--- config.mk ---
export PLATFORM = ihp-sg13g2
export DESIGN_NAME = digit_collector
export DESIGN_NICKNAME = d
export VERILOG_FILES = /design/src/rtl/digit_collector.sv
export SDC_FILE = /design/constraint.sdc
export NUM_CORES = 1
export LEC_CHECK = 0
export ABC_AREA = 1
export BUFFER_PORTS_ARGS = -buffer_cell sg13g2_buf_2
export CAP_MARGIN = 20
export CORE_ASPECT_RATIO = 1.75
export CORE_MARGIN = 20
export CORE_UTILIZATION = 35
export CTS_CLUSTER_DIAMETER = 30
export DETAILED_ROUTE_END_ITERATION = 8
export HOLD_SLACK_MARGIN = 0.08
export PLACE_DENSITY = 0.62
export SLEW_MARGIN = 20
export SYNTH_ARGS = -nofsm -noshare
export SYNTH_HDL_FRONTEND = slang
export SYNTH_SLANG_ARGS = --single-unit
--- constraint.sdc ---
create_clock -name CLK -period 1.6 [get_ports CLK]
set_clock_uncertainty 0.2 [all_clocks]
set_input_delay 0.16 -clock CLK [delete_from_list [all_inputs] [get_ports CLK]]
set_output_delay 0.16 -clock CLK [all_outputs]
set_load 0.05 [all_outputs]
--- src/rtl/digit_collector.sv ---
// Collects DIGITS decimal digits from the random-digit stage on run_in rising edges,
// then converts the BCD number to binary and strobes valid for one cycle.
module digit_collector #(
  parameter int unsigned DIGITS = 3,
  parameter int unsigned VW     = 10
) (
  input  logic                  CLK,
  input  logic                  RST,
  input  logic                  run_in,
  input  logic [3:0]            num,
  input  logic                  clr,
  output logic [4*DIGITS-1:0]   bcd,
  output logic [2:0]            ndig,
  output logic                  busy,
  output logic [VW-1:0]         value,
  output logic                  valid,
  output logic                  err
);

  localparam int unsigned BW = 4 * DIGITS;
  localparam int unsigned IW = (DIGITS > 1) ? $clog2(DIGITS) : 1;
  localparam int unsigned PW = VW + 4;

  typedef enum logic {COLLECT, CONVERT} state_t;

  state_t          state_q, state_d;
  logic            run_d;
  logic            pend, pend_d;
  logic [VW-1:0]   acc, acc_d;
  logic [IW-1:0]   idx, idx_d;
  logic [BW-1:0]   bcd_d;
  logic [2:0]      ndig_d;
  logic            busy_d, valid_d, err_d;
  logic [VW-1:0]   value_d;

  logic            rise_c;
  logic            bad_c;
  logic [3:0]      dig_c;
  logic [3:0]      dsel_c;
  logic [PW-1:0]   prod_c;
  logic [VW-1:0]   step_c;

  assign rise_c = run_in & ~run_d;
  assign bad_c  = (num > 4'd9);
  assign dig_c  = bad_c ? 4'd9 : num;

  // Digit addressed by idx, most significant first during conversion
  always_comb begin
    dsel_c = 4'd0;
    for (int i = 0; i < int'(DIGITS); i++) begin
      if (idx == IW'(i)) dsel_c = bcd[4*i +: 4];
    end
  end

  // acc*10 as shift-add, kept at PW bits before truncation
  assign prod_c = (PW'(acc) << 3) + (PW'(acc) << 1);
  assign step_c = VW'(prod_c) + VW'(dsel_c);

  // Next-state and datapath updates; clr overrides everything but value
  always_comb begin
    state_d = state_q;
    pend_d  = 1'b0;
    acc_d   = acc;
    idx_d   = idx;
    bcd_d   = bcd;
    ndig_d  = ndig;
    busy_d  = busy;
    value_d = value;
    valid_d = 1'b0;
    err_d   = err;

    if (clr) begin
      state_d = COLLECT;
      acc_d   = '0;
      idx_d   = '0;
      bcd_d   = '0;
      ndig_d  = 3'd0;
      busy_d  = 1'b0;
      err_d   = 1'b0;
    end else begin
      case (state_q)
        COLLECT: begin
          pend_d = rise_c;
          if (pend) begin
            if (ndig == 3'd0) begin
              bcd_d = BW'(dig_c);
              err_d = bad_c;
            end else begin
              bcd_d = (bcd << 4) | BW'(dig_c);
              err_d = err | bad_c;
            end
            ndig_d = ndig + 3'd1;
            if (ndig == 3'(DIGITS - 1)) begin
              state_d = CONVERT;
              busy_d  = 1'b1;
              acc_d   = '0;
              idx_d   = IW'(DIGITS - 1);
            end
          end
        end
        CONVERT: begin
          acc_d = step_c;
          if (idx == '0) begin
            value_d = step_c;
            valid_d = 1'b1;
            ndig_d  = 3'd0;
            busy_d  = 1'b0;
            state_d = COLLECT;
          end else begin
            idx_d = idx - IW'(1);
          end
        end
        default: state_d = COLLECT;
      endcase
    end
  end

  always_ff @(posedge CLK) begin
    if (RST) begin
      state_q <= COLLECT;
      run_d   <= 1'b0;
      pend    <= 1'b0;
      acc     <= '0;
      idx     <= '0;
      bcd     <= '0;
      ndig    <= 3'd0;
      busy    <= 1'b0;
      value   <= '0;
      valid   <= 1'b0;
      err     <= 1'b0;
    end else begin
      state_q <= state_d;
      run_d   <= run_in;
      pend    <= pend_d;
      acc     <= acc_d;
      idx     <= idx_d;
      bcd     <= bcd_d;
      ndig    <= ndig_d;
      busy    <= busy_d;
      value   <= value_d;
      valid   <= valid_d;
      err     <= err_d;
    end
  end

endmodule

==> tab_implementation.tex, run 1 <==
\begin{tabular}{lr}
\hline
Metric & Value \\
\hline
\multicolumn{2}{l}{\textbf{Outcome}} \\
Run status & finished, final reports clean \\
\multicolumn{2}{l}{\textbf{Global route}} \\
Initial antenna violation count & 0 \\
GR Util Metal2 & 0.156 \\
Grt Metal4 use & 0 \\
Metal3 track demand over resource in global routing & 0.0653 \\
Maximum number of pins on one net before global-route repair & 9 \\
Global route total overflow & 0 \\
Vias in the first global route & approximately 2,000 \\
First-pass GRT wire length & 12.6 mm \\
Global router's overall resource usage & 0.0529 \\
Routing layer with the top usage in global route & Metal2 \\
\multicolumn{2}{l}{\textbf{Synth}} \\
Fraction of post-synthesis cell area in the top cell type by area & 0.504 \\
Number of register bits inferred by synthesis & 42 \\
Sequential cell area fraction in the yosys report & 0.504 \\
Synthesized cell area & 4090 um2 \\
Cells after synthesis & 275 \\
Count of cell types in the netlist & 24 \\
Cells taking the most area after synthesis & sg13g2\_dfrbpq\_1 (50\%), sg13g2\_nand2\_1 (7.8\%), sg13g2\_a21oi\_1 (7.8\%) \\
Post-synth top area cell & sg13g2\_dfrbpq\_1 \\
Mean post-synth cell area & $\sim$15 um2 \\
Number of warnings issued by yosys & 1 \\
Top FF cell, synth & sg13g2\_dfrbpq\_1 \\
\multicolumn{2}{l}{\textbf{Final layout}} \\
Final layout net count & 405 \\
Fraction of layout instances using a drive strength above 1 & 0.160 \\
Final standard cell area without fillers & roughly 5300 um2 \\
Non-Filler Instances & $\sim$400 \\
Area Growth Syn to Fin & 30.2\% \\
Commonest non-fill, non-tap cells in the layout & sg13g2\_nand2\_1 (42), sg13g2\_tiehi (42), sg13g2\_dfrbpq\_1 (40) \\
Ant. Diodes & 0 \\
\multicolumn{2}{l}{\textbf{Run}} \\
Max\_cap viols & 0 \\
\multicolumn{2}{l}{\textbf{Clocking}} \\
Clock tree buffer depth & 2 \\
Maximum level of the CTS H-tree & 3 \\
Clock network latency to the later pin of the worst-skew pair & 0.17 ns \\
Clock transition time at the flip-flop clock pins of the worst setup and hold paths & 0.03 ns \\
TritonCTS buffer count & 9 \\
Buffer type at the clock tree root & sg13g2\_buf\_8 \\
Number of sinks handled by clock tree synthesis & 42 \\
Clock tree from TritonCTS & built \\
\multicolumn{2}{l}{\textbf{Floorplan}} \\
Die area & 22,300 um2 \\
Initial core utilization & 0.360 \\
I/O pin total & 36 \\
Die width & 122 um \\
Site Rows & 37 \\
Vertical extent of the die & $\sim$180 um \\
Core outline area & $\sim$11,000 um2 \\
Number of tap cells inserted & 0 \\
\multicolumn{2}{l}{\textbf{Min path}} \\
Startpoint of the worst hold path & run\_d \\
Worst Hold Class & reg2reg \\
\multicolumn{2}{l}{\textbf{Setup path}} \\
Worst path arrival time & 1.43 ns \\
Worst Path Max Fanout & 5 \\
Number of cell instances on the worst register-to-register path & 14 \\
Buf+Inv Stages, Crit Path & 1 \\
Critical Path Sink & acc[8] \\
WP depth & 14 \\
Critical path type & reg2reg \\
Largest incremental delay on the critical path & 0.22 ns \\
Critical path cell sequence & inv\_4, nor2\_2, nand2\_1, nand3\_1, xor2\_1, nor2b\_2, nand2\_2, nand2\_2, nand2\_1, nand2\_2, nand3\_1, nand3\_1, nand3\_1, a21oi\_1 \\
Startpoint of the most critical register-to-register path & idx[1] \\
CP delay by family, top & simple AND/OR/NAND/NOR gates \\
Worst setup slack for register-to-register paths & 0.02 ns \\
Required arrival time at the worst endpoint & roughly 1.5 ns \\
Standard cell with the maximum stage delay on the critical path & sg13g2\_dfrbpq\_2 \\
Critical path launch point type & register \\
Reg2Reg Capture Point & acc[8] \\
Endpoint type of the worst setup path & register \\
Timing startpoint of the critical path & idx[1] \\
Critical path's most frequent cell & sg13g2\_nand3\_1 \\
\multicolumn{2}{l}{\textbf{Power}} \\
Peak supply drop & 3.83 mV \\
Static Leak & 394 nW \\
Power per cell area & 420 nW/um2 \\
\multicolumn{2}{l}{\textbf{Drt}} \\
Number of DRC markers in iteration 0 & 75 \\
DR DRC count & 0 \\
Total iterations of the first detailed-routing run & 4 \\
Via-to-Cell Ratio & 5.12 \\
Wire length reported by the detailed router & between 8 and 9 mm \\
Detail-routed net length per standard cell & between 20 and 25 um \\
Routed Antenna Nets & 0 \\
Count of vias placed by the detailed router & 2,053 \\
\multicolumn{2}{l}{\textbf{Timing}} \\
Slew HR & 0.911 \\
Number of max-fanout violations in the final report & 0 \\
Final hold vios & 0 \\
Transition time at the pin with the least slew margin & around 0.22 ns \\
Crit share post-route & 0.991 \\
Crit path time final & 1.58 ns \\
WHS & around 0.076 ns \\
Setup repair after global routing missed its margin & true \\
Total negative setup slack & 0 ns \\
Number of endpoints failing setup at the final stage & 0 \\
Max-slew violation count & 0 \\
Fmax achieved & 631 MHz \\
\multicolumn{2}{l}{\textbf{Placed design}} \\
Placed Cells & around 370 \\
DP Wirelength & 6.43 mm \\
Instance area after placement & 4880 um2 \\
GPL Wtd Cong & 0.498 \\
Count of input and output buffers & 35 \\
\hline
\end{tabular}
## where the power goes
group           total, W  internal [W]  switching [W]
Combinational  0.0000825     0.0000291      0.0000533
Clock           0.000714      0.000424       0.000290
Sequential       0.00144       0.00143     0.00000428
## how the worst min path moves through the flow
stage	to	slack [ns]	cells past startpoint
after floorplan	run_d	0.02	1
after global placement	pend	0.05	1
after detailed placement	pend	0.07	1
after CTS	pend	0.08	1
after global routing	pend	0.10	1
final	pend	0.08	1
## per-layer routing
metal	wire length (um)	up-vias	part of all wire
Metal4	299	0	0.037
Metal1	-	1137	-
Metal2	4930	880	0.61
Metal5	0	-	0
Metal3	2800	36	0.35
## cells by family after synthesis
logic type / Yosys count / synth area share
xor gates and xnor gates: 22 / 0.0782
and+or+nand+nor: 113 / 0.226
buffers and inverters: 39 / 0.0564
AOI/OAI and AO/OA: 58 / 0.134
DFF: 42 / 0.504
other: 1 / 0.00178
## repair_timing
item,4_1_cts,5_1_grt
hold buffers,8,0
hold endpoints to repair,13,0
endpoints found under the setup margin,6,11
pin swaps,3,4
setup buffers,2,3
gates resized for setup,2,6
## registers in the layout, indices dropped and copies added (netlist names), 2 cells and up
| name | cells |
|---|---|
| acc | 9 |
| bcd | 12 |
| idx | 2 |
| ndig | 3 |
| value | 10 |
## Yosys cell counts, types with 5 or more instances
cell,number
sg13g2_nand2_1,44
sg13g2_xor2_1,12
sg13g2_buf_1,5
sg13g2_o21ai_1,18
sg13g2_nand3_1,14
sg13g2_a21oi_1,35
sg13g2_nor3_1,11
sg13g2_nor2_1,25
sg13g2_xnor2_1,10
sg13g2_inv_1,32
sg13g2_dfrbpq_1,42
## worst register-to-register path, delay by kind of cell, from the launching register on
family,cells,stage delay (ns)
xor gates and xnor gates,1,0.12
buffers and inverters,1,0.04
DFF,1,0.22
AOI/OAI and AO/OA,1,0.07
and+or+nand+nor,11,0.81
## final cells by class
cell class | count | area, um2
clock buffer | 9 | 212
clock inverter | 6 | 32.7
fill | 710 | 6030
inverter | 33 | 185
multi-input combinational | 193 | 1820
sequential | 42 | 2060
tie | 42 | 305
timing repair buffer | 76 | 704
## metrics by stage
stage	utilization	total power, W	worst slack, ns
global route	0.469	0.00231	-0.119
CTS	0.464	0.00224	0.00173
floorplan	-	0.00149	0.000165
detailed placement	0.430	0.00152	-0.0711
finish	0.469	0.00223	0.0151
global placement	0.430	0.00152	-0.0221
No activity file was read; power rests on OpenSTA's default activity.
==> run 2: changes to the inputs <==
==> constraint.sdc (replaced) <==
create_clock -name CLK -period 1.6 [get_ports CLK]
set_clock_uncertainty 0.2 [all_clocks]
set_input_delay 0.08 -clock CLK [delete_from_list [all_inputs] [get_ports CLK]]
set_output_delay 0.08 -clock CLK [all_outputs]
set_load 0.05 [all_outputs]
==> run 2 against run 1 <==
  * Design area grew 0.31%
  * Sequential share of layout area shrank 0.12 points
  * Clock-buffer cell count is the same
  * Final cell count grew 0.25%
  * Sequential cell count is the same
  * The flow now finishes with violations (negative setup slack)
  * Worst setup slack lost 0.031 ns
  * Via count shrank 0.88%
  * Clock power shrank 0.7%
  * Sequential power is essentially flat
  * Combinational power grew 2%
  * Largest cell class unchanged
  * First-iteration DRC count shrank 31%
  * Maximum frequency shrank 1.9%
==> tab_implementation.tex, run 2 (synthesized netlist as in run 1, its figures left out) <==
\begin{tabular}{lr}
\hline
Metric & Value \\
\hline
\multicolumn{2}{l}{\textbf{Outcome}} \\
Run status & finished with violations (was finished, final reports clean) \\
Failing checks & negative setup slack \\
\multicolumn{2}{l}{\textbf{Floorplan}} \\
I/O pin total & 36 (unchanged) \\
Die width & 122 um (unchanged) \\
Die area & 22,300 um2 (unchanged) \\
Initial core utilization & 0.360 (unchanged) \\
Site Rows & 37 (unchanged) \\
Core outline area & 11,300 um2 (unchanged) \\
Number of tap cells inserted & 0 (unchanged) \\
Vertical extent of the die & 183 um (unchanged) \\
\multicolumn{2}{l}{\textbf{Timing}} \\
Setup repair after global routing missed its margin & true (unchanged) \\
Number of max-fanout violations in the final report & 0 (unchanged) \\
WHS & 0.0988 ns (was 0.0761 ns) \\
Final hold vios & 0 (unchanged) \\
Transition time at the pin with the least slew margin & 0.412 ns (was 0.223 ns) \\
Slew HR & 0.836 (was 0.911) \\
Number of endpoints failing setup at the final stage & 2 (was 0) \\
Fmax achieved & 619 MHz (was 631 MHz) \\
Crit path time final & 1.62 ns (was 1.58 ns) \\
Worst setup margin & -0.0158 ns (was 0.0151 ns) \\
Crit share post-route & 1.01 (was 0.991) \\
Max-slew violation count & 0 (unchanged) \\
\multicolumn{2}{l}{\textbf{Global route}} \\
Global router's overall resource usage & 0.0528 (was 0.0529) \\
Initial antenna violation count & 0 (unchanged) \\
Vias in the first global route & 2,032 (was 2,005) \\
Maximum number of pins on one net before global-route repair & 9 (unchanged) \\
First-pass GRT wire length & 12.8 mm (was 12.6 mm) \\
Global route total overflow & 0 (unchanged) \\
\multicolumn{2}{l}{\textbf{Setup path}} \\
Critical path type & reg2reg (unchanged) \\
Worst path arrival time & 1.47 ns (was 1.43 ns) \\
Endpoint type of the worst setup path & register (unchanged) \\
Worst setup slack for register-to-register paths & -0.02 ns (was 0.02 ns) \\
Critical path launch point type & register (unchanged) \\
Worst Path Max Fanout & 5 (unchanged) \\
Required arrival time at the worst endpoint & 1.46 ns (was 1.45 ns) \\
\multicolumn{2}{l}{\textbf{Clocking}} \\
Clock transition time at the flip-flop clock pins of the worst setup and hold paths & 0.03 ns (about the same) \\
Maximum level of the CTS H-tree & 3 (unchanged) \\
TritonCTS buffer count & 9 (unchanged) \\
Number of sinks handled by clock tree synthesis & 42 (unchanged) \\
Buffer type at the clock tree root & sg13g2\_buf\_8 (unchanged) \\
Clock tree buffer depth & 2 (unchanged) \\
Clock tree from TritonCTS & built (unchanged) \\
Clock network latency to the later pin of the worst-skew pair & 0.17 ns (about the same) \\
\multicolumn{2}{l}{\textbf{Final layout}} \\
Area Growth Syn to Fin & 30.6\% (was 30.2\%) \\
Ant. Diodes & 0 (unchanged) \\
Most common cell after layout, fill and taps aside & sg13g2\_tiehi \\
Largest register FFs & 12 (unchanged) \\
Final layout net count & 406 (was 405) \\
Regs by FF count & bcd: 12 flops, value: 10 flops, acc: 9 flops (unchanged) \\
Reg area & 2060 um2 (unchanged) \\
Fraction of layout instances using a drive strength above 1 & 0.164 (was 0.160) \\
Filler instances & 723 (was 710) \\
Combined area of the multi-input logic cells & 1820 um2 (about the same) \\
Non-Filler Instances & 402 (was 401) \\
Commonest non-fill, non-tap cells in the layout & sg13g2\_tiehi (42), sg13g2\_nand2\_1 (40), sg13g2\_dfrbpq\_1 (40) (was sg13g2\_nand2\_1 (42), sg13g2\_tiehi (42), sg13g2\_dfrbpq\_1 (40)) \\
Top register by number of flip-flops & bcd (unchanged) \\
\multicolumn{2}{l}{\textbf{Power}} \\
Total Power Consumption & 0.00223 W (about the same) \\
Power per cell area & 418 nW/um2 (was 420 nW/um2) \\
Peak supply drop & 3.50 mV (was 3.83 mV) \\
Static Leak & 391 nW (was 394 nW) \\
\multicolumn{2}{l}{\textbf{Drt}} \\
Routed Antenna Nets & 0 (unchanged) \\
Count of vias placed by the detailed router & 2,035 (was 2,053) \\
Wire length reported by the detailed router & 8.02 mm (about the same) \\
Total iterations of the first detailed-routing run & 4 (unchanged) \\
Via-to-Cell Ratio & 5.06 (was 5.12) \\
DR DRC count & 0 (unchanged) \\
Number of DRC markers in iteration 0 & 52 (was 75) \\
Detail-routed net length per standard cell & 19.9 um (was 20.0 um) \\
\multicolumn{2}{l}{\textbf{Run}} \\
Max\_cap viols & 0 (unchanged) \\
\multicolumn{2}{l}{\textbf{Placed design}} \\
Placed Cells & 373 (unchanged) \\
Count of input and output buffers & 35 (unchanged) \\
GPL Wtd Cong & 0.499 (was 0.498) \\
DP Wirelength & 6.40 mm (was 6.43 mm) \\
\multicolumn{2}{l}{\textbf{Min path}} \\
Worst Hold Class & reg2reg (unchanged) \\
\hline
\end{tabular}
-- run 2: routing by layer --
| layer | vias up | wire length, um | global-route usage | share of wire |
|---|---|---|---|---|
| Metal1 | 1136 | - | - | - |
| Metal2 | 879 | 5090 | 0.151 | 0.64 |
| Metal3 | 20 | 2820 | 0.0684 | 0.35 |
| Metal4 | 0 | 103 | 0 | 0.013 |
| Metal5 | - | 0 | 0 | 0 |
-- run 2: stage by stage --
stage | util | setup TNS (ns) | cell area (um2) | worst slack [ns]
3_3_place_gp | 0.430 | -0.0271 | 4880 | -0.0229
3_5_place_dp | 0.430 | -0.222 | 4880 | -0.0594
6_report | 0.470 | -0.0169 | 5340 | -0.0158
5_1_grt | 0.470 | -0.484 | 5340 | -0.102
2_1_floorplan | - | 0 | 4380 | 0.000165
4_1_cts | 0.465 | 0 | 5270 | 0.0000668
-- run 2: worst paths after layout --
| kind | start | end | cells past startpoint |
|---|---|---|---|
| max | idx[1] | value[9] | 15 |
| min | err | err | 2 |
| max reg2reg | idx[1] | value[9] | 15 |
| min reg2reg | err | err | 2 |
-- run 2: critical path, cell delays in order (launching register included) --
cell and delay [ns]:
sg13g2_dfrbpq_2 0.22, sg13g2_inv_4 0.04, sg13g2_nor2_2 0.08, sg13g2_nand2_1 0.06, sg13g2_nand3_1 0.07, sg13g2_xor2_1 0.12
sg13g2_nor2b_2 0.14, sg13g2_nand2_2 0.05, sg13g2_nand2_2 0.05, sg13g2_nand3_1 0.09, sg13g2_nand2_2 0.06, sg13g2_nand3_1 0.09
sg13g2_nand3_1 0.06, sg13g2_nand2_1 0.05, sg13g2_nor2_1 0.07, sg13g2_nor2_1 0.04
-- run 2: power by group --
| part | switching, W | internal [W] |
|---|---|---|
| Combinational | 0.0000533 | 0.0000307 |
| Clock | 0.000284 | 0.000424 |
| Sequential | 0.00000417 | 0.00143 |
| Total | 0.000342 | 0.00189 |
-- run 2: cell type report --
| class | count | area share |
|---|---|---|
| sequential | 42 | 0.386 |
| timing repair buffer | 77 | 0.135 |
| clock buffer | 9 | 0.0398 |
| multi-input combinational | 193 | 0.341 |
| clock inverter | 6 | 0.00612 |
| inverter | 33 | 0.0350 |
| tie | 42 | 0.0571 |
-- run 2: what timing repair did --
action                     CTS  global route
resized for setup            2             8
pin swaps                    0            11
setup endpoints to repair    6            12
hold buffers                 9             0
hold endpoints to repair    17             0
setup buffers                0             5
==> run 3: changes to the inputs <==
- TNS_END_PERCENT: default -> 10
==> run 3 against run 2 <==
  * The run still ends with negative setup slack unresolved
  * Sequential power about the same
  * Worst setup slack about the same
  * Die area did not move
  * Design area shrank 0.14%
  * Wire length is essentially flat
  * Critical path type unchanged
==> tab_implementation.tex, run 3 (synthesized netlist as in run 1, its figures left out) <==
\begin{tabular}{lr}
\hline
Metric & Value \\
\hline
\multicolumn{2}{l}{\textbf{Floorplan}} \\
Core outline area & 11,300 um2 (unchanged) \\
Number of tap cells inserted & 0 (unchanged) \\
Site Rows & 37 (unchanged) \\
Die width & 122 um (unchanged) \\
Vertical extent of the die & 183 um (unchanged) \\
Initial core utilization & 0.360 (unchanged) \\
Die area & 22,300 um2 (unchanged) \\
I/O pin total & 36 (unchanged) \\
\multicolumn{2}{l}{\textbf{Setup path}} \\
Critical path launch point type & register (unchanged) \\
Endpoint type of the worst setup path & register (unchanged) \\
Critical path type & reg2reg (unchanged) \\
Reg2Reg Capture Point & value[9] (unchanged) \\
Number of cell instances on the worst register-to-register path & 15 (unchanged) \\
Worst Path Max Fanout & 5 (unchanged) \\
Timing startpoint of the critical path & idx[1] (unchanged) \\
Worst path arrival time & 1.47 ns (about the same) \\
Required arrival time at the worst endpoint & 1.46 ns (about the same) \\
Worst setup slack for register-to-register paths & -0.02 ns (about the same) \\
Critical Path Sink & value[9] (unchanged) \\
Startpoint of the most critical register-to-register path & idx[1] (unchanged) \\
\multicolumn{2}{l}{\textbf{Power}} \\
Peak supply drop & 3.50 mV (about the same) \\
Sw Share & 0.153 (about the same) \\
Net switching power & 0.000342 W (about the same) \\
Sequential power share & 0.644 (about the same) \\
Power per cell area & 418 nW/um2 (about the same) \\
Static Leak & 391 nW (about the same) \\
Int Pwr & 0.00189 W (unchanged) \\
Clock power share & 0.318 (about the same) \\
Fraction of power consumed by combinational cells & 0.038 (about the same) \\
\multicolumn{2}{l}{\textbf{Placed design}} \\
Count of input and output buffers & 35 (unchanged) \\
Pre-CTS setup slack & -0.0594 ns (unchanged) \\
GPL Wtd Cong & 0.499 (unchanged) \\
DP Wirelength & 6.40 mm (unchanged) \\
\multicolumn{2}{l}{\textbf{Clocking}} \\
Clock transition time at the flip-flop clock pins of the worst setup and hold paths & 0.03 ns (about the same) \\
TritonCTS buffer count & 9 (unchanged) \\
Clock tree buffer depth & 2 (unchanged) \\
Maximum level of the CTS H-tree & 3 (unchanged) \\
Clock network latency to the later pin of the worst-skew pair & 0.17 ns (about the same) \\
Number of sinks handled by clock tree synthesis & 42 (unchanged) \\
Clock tree from TritonCTS & built (unchanged) \\
Buffer type at the clock tree root & sg13g2\_buf\_8 (unchanged) \\
\multicolumn{2}{l}{\textbf{Drt}} \\
Amount of wire on Metal3 after detailed routing & 2.82 mm (about the same) \\
Wire length reported by the detailed router & 8.01 mm (was 8.02 mm) \\
Detail-routed net length per standard cell & 20.0 um (was 19.9 um) \\
Via-to-Cell Ratio & 5.06 (about the same) \\
Routed Antenna Nets & 0 (unchanged) \\
Top routing layer used & Metal4 (unchanged) \\
DR DRC count & 0 (unchanged) \\
Total iterations of the first detailed-routing run & 4 (unchanged) \\
Count of vias placed by the detailed router & 2,029 (was 2,035) \\
Wire length on Metal2 & 5.09 mm (unchanged) \\
Routed length on Metal4 & 103 um (unchanged) \\
Number of DRC markers in iteration 0 & 57 (was 52) \\
\multicolumn{2}{l}{\textbf{Timing}} \\
Slew HR & 0.836 (about the same) \\
Crit share post-route & 1.01 (about the same) \\
Fmax achieved & 619 MHz (about the same) \\
Setup repair after global routing missed its margin & true (unchanged) \\
Max-slew violation count & 0 (unchanged) \\
WHS & 0.0988 ns (unchanged) \\
Number of max-fanout violations in the final report & 0 (unchanged) \\
Crit path time final & 1.62 ns (about the same) \\
Final hold vios & 0 (unchanged) \\
Number of endpoints failing setup at the final stage & 2 (unchanged) \\
Worst setup margin & -0.0158 ns (about the same) \\
Transition time at the pin with the least slew margin & 0.410 ns (was 0.412 ns) \\
\multicolumn{2}{l}{\textbf{Final layout}} \\
Most common cell after layout, fill and taps aside & sg13g2\_tiehi (unchanged) \\
Largest register FFs & 12 (unchanged) \\
Final layout net count & 405 (was 406) \\
Regs by FF count & bcd: 12 flops, value: 10 flops, acc: 9 flops (unchanged) \\
Top register by number of flip-flops & bcd (unchanged) \\
Fraction of layout instances using a drive strength above 1 & 0.165 (was 0.164) \\
Commonest non-fill, non-tap cells in the layout & sg13g2\_tiehi (42), sg13g2\_nand2\_1 (40), sg13g2\_dfrbpq\_1 (40) (unchanged) \\
Ant. Diodes & 0 (unchanged) \\
Area Growth Syn to Fin & 30.4\% (was 30.6\%) \\
\multicolumn{2}{l}{\textbf{Outcome}} \\
Run status & finished with violations (unchanged) \\
Failing checks & negative setup slack (unchanged) \\
\multicolumn{2}{l}{\textbf{Global route}} \\
Vias in the first global route & 2,032 (unchanged) \\
First-pass GRT wire length & 12.8 mm (unchanged) \\
Global router's overall resource usage & 0.0528 (unchanged) \\
Global route total overflow & 0 (unchanged) \\
Maximum number of pins on one net before global-route repair & 9 (unchanged) \\
Initial antenna violation count & 0 (unchanged) \\
\multicolumn{2}{l}{\textbf{Min path}} \\
Startpoint of the worst hold path & err (unchanged) \\
Worst Hold Class & reg2reg (unchanged) \\
\multicolumn{2}{l}{\textbf{Run}} \\
Max\_cap viols & 0 (unchanged) \\
\hline
\end{tabular}
-- run 3: cell count changes in the layout (fill, tap and decap cells not counted) --
| cell | change |
|---|---|
| sg13g2_buf_1 | -1 |
-- run 3: metal layers --
metal   global-route usage  up-vias
Metal1                   -     1134
Metal2               0.151      875
Metal3              0.0684       20
Metal4                   0        0
Metal5                   0        -
-- run 3: worst min path at each step --
stage                     to  slack (ns)  depth (start not counted)
floorplan              run_d       -0.06                          1
global placement       run_d        0.02                          2
detailed placement     run_d        0.02                          2
CTS                      err        0.10                          2
global route        value[5]        0.12                          2
finish                   err         0.1                          2
-- run 3: area by class of cell --
type	count	area [um2]
clock buffers	9	212
clock inverters	6	32.7
fillers	724	6020
inverters	33	187
multi-input cells	193	1820
flip-flops and latches	42	2060
tie cells	42	305
repair buffers	76	713
-- run 3: worst max-delay path, stage by stage (launching register included) --
cell and delay, ns:
sg13g2_dfrbpq_2 0.22, sg13g2_inv_4 0.04, sg13g2_nor2_2 0.08, sg13g2_nand2_1 0.06
sg13g2_nand3_1 0.07, sg13g2_xor2_1 0.12, sg13g2_nor2b_2 0.14, sg13g2_nand2_2 0.05
sg13g2_nand2_2 0.05, sg13g2_nand3_1 0.09, sg13g2_nand2_2 0.06, sg13g2_nand3_1 0.10
sg13g2_nand3_1 0.06, sg13g2_nand2_1 0.05, sg13g2_nor2_1 0.07, sg13g2_nor2_1 0.04
-- run 3: power groups by stage --
stage	combinational [W]	sequential (W)	clock, W
6_report	0.0000840	0.00144	0.000709
5_1_grt	0.0000934	0.00144	0.000773
4_1_cts	0.0000820	0.00144	0.000728
3_5_place_dp	0.0000685	0.00145	0
3_3_place_gp	0.0000685	0.00145	0
2_1_floorplan	0.0000355	0.00146	0
-- run 3: timing repair --
action / in CTS / in global routing
setup buffers: 0 / 4
setup endpoints to repair: 6 / 12
pin swaps: 0 / 10
cloned: 0 / 0
hold buffers: 9 / 0
hold endpoints to repair: 17 / 0
gates resized for setup: 2 / 8
-- run 3: per-stage QoR --
step	area [um2]	setup TNS (ns)	std cells	total power (W)	util
after detailed placement	4880	-0.222	373	0.00152	0.430
after global routing	5330	-0.474	401	0.00230	0.470
final	5330	-0.0165	401	0.00223	0.470
after CTS	5270	0	397	0.00225	0.465
after floorplan	4380	0	316	0.00149	-
after global placement	4880	-0.0271	373	0.00152	0.430
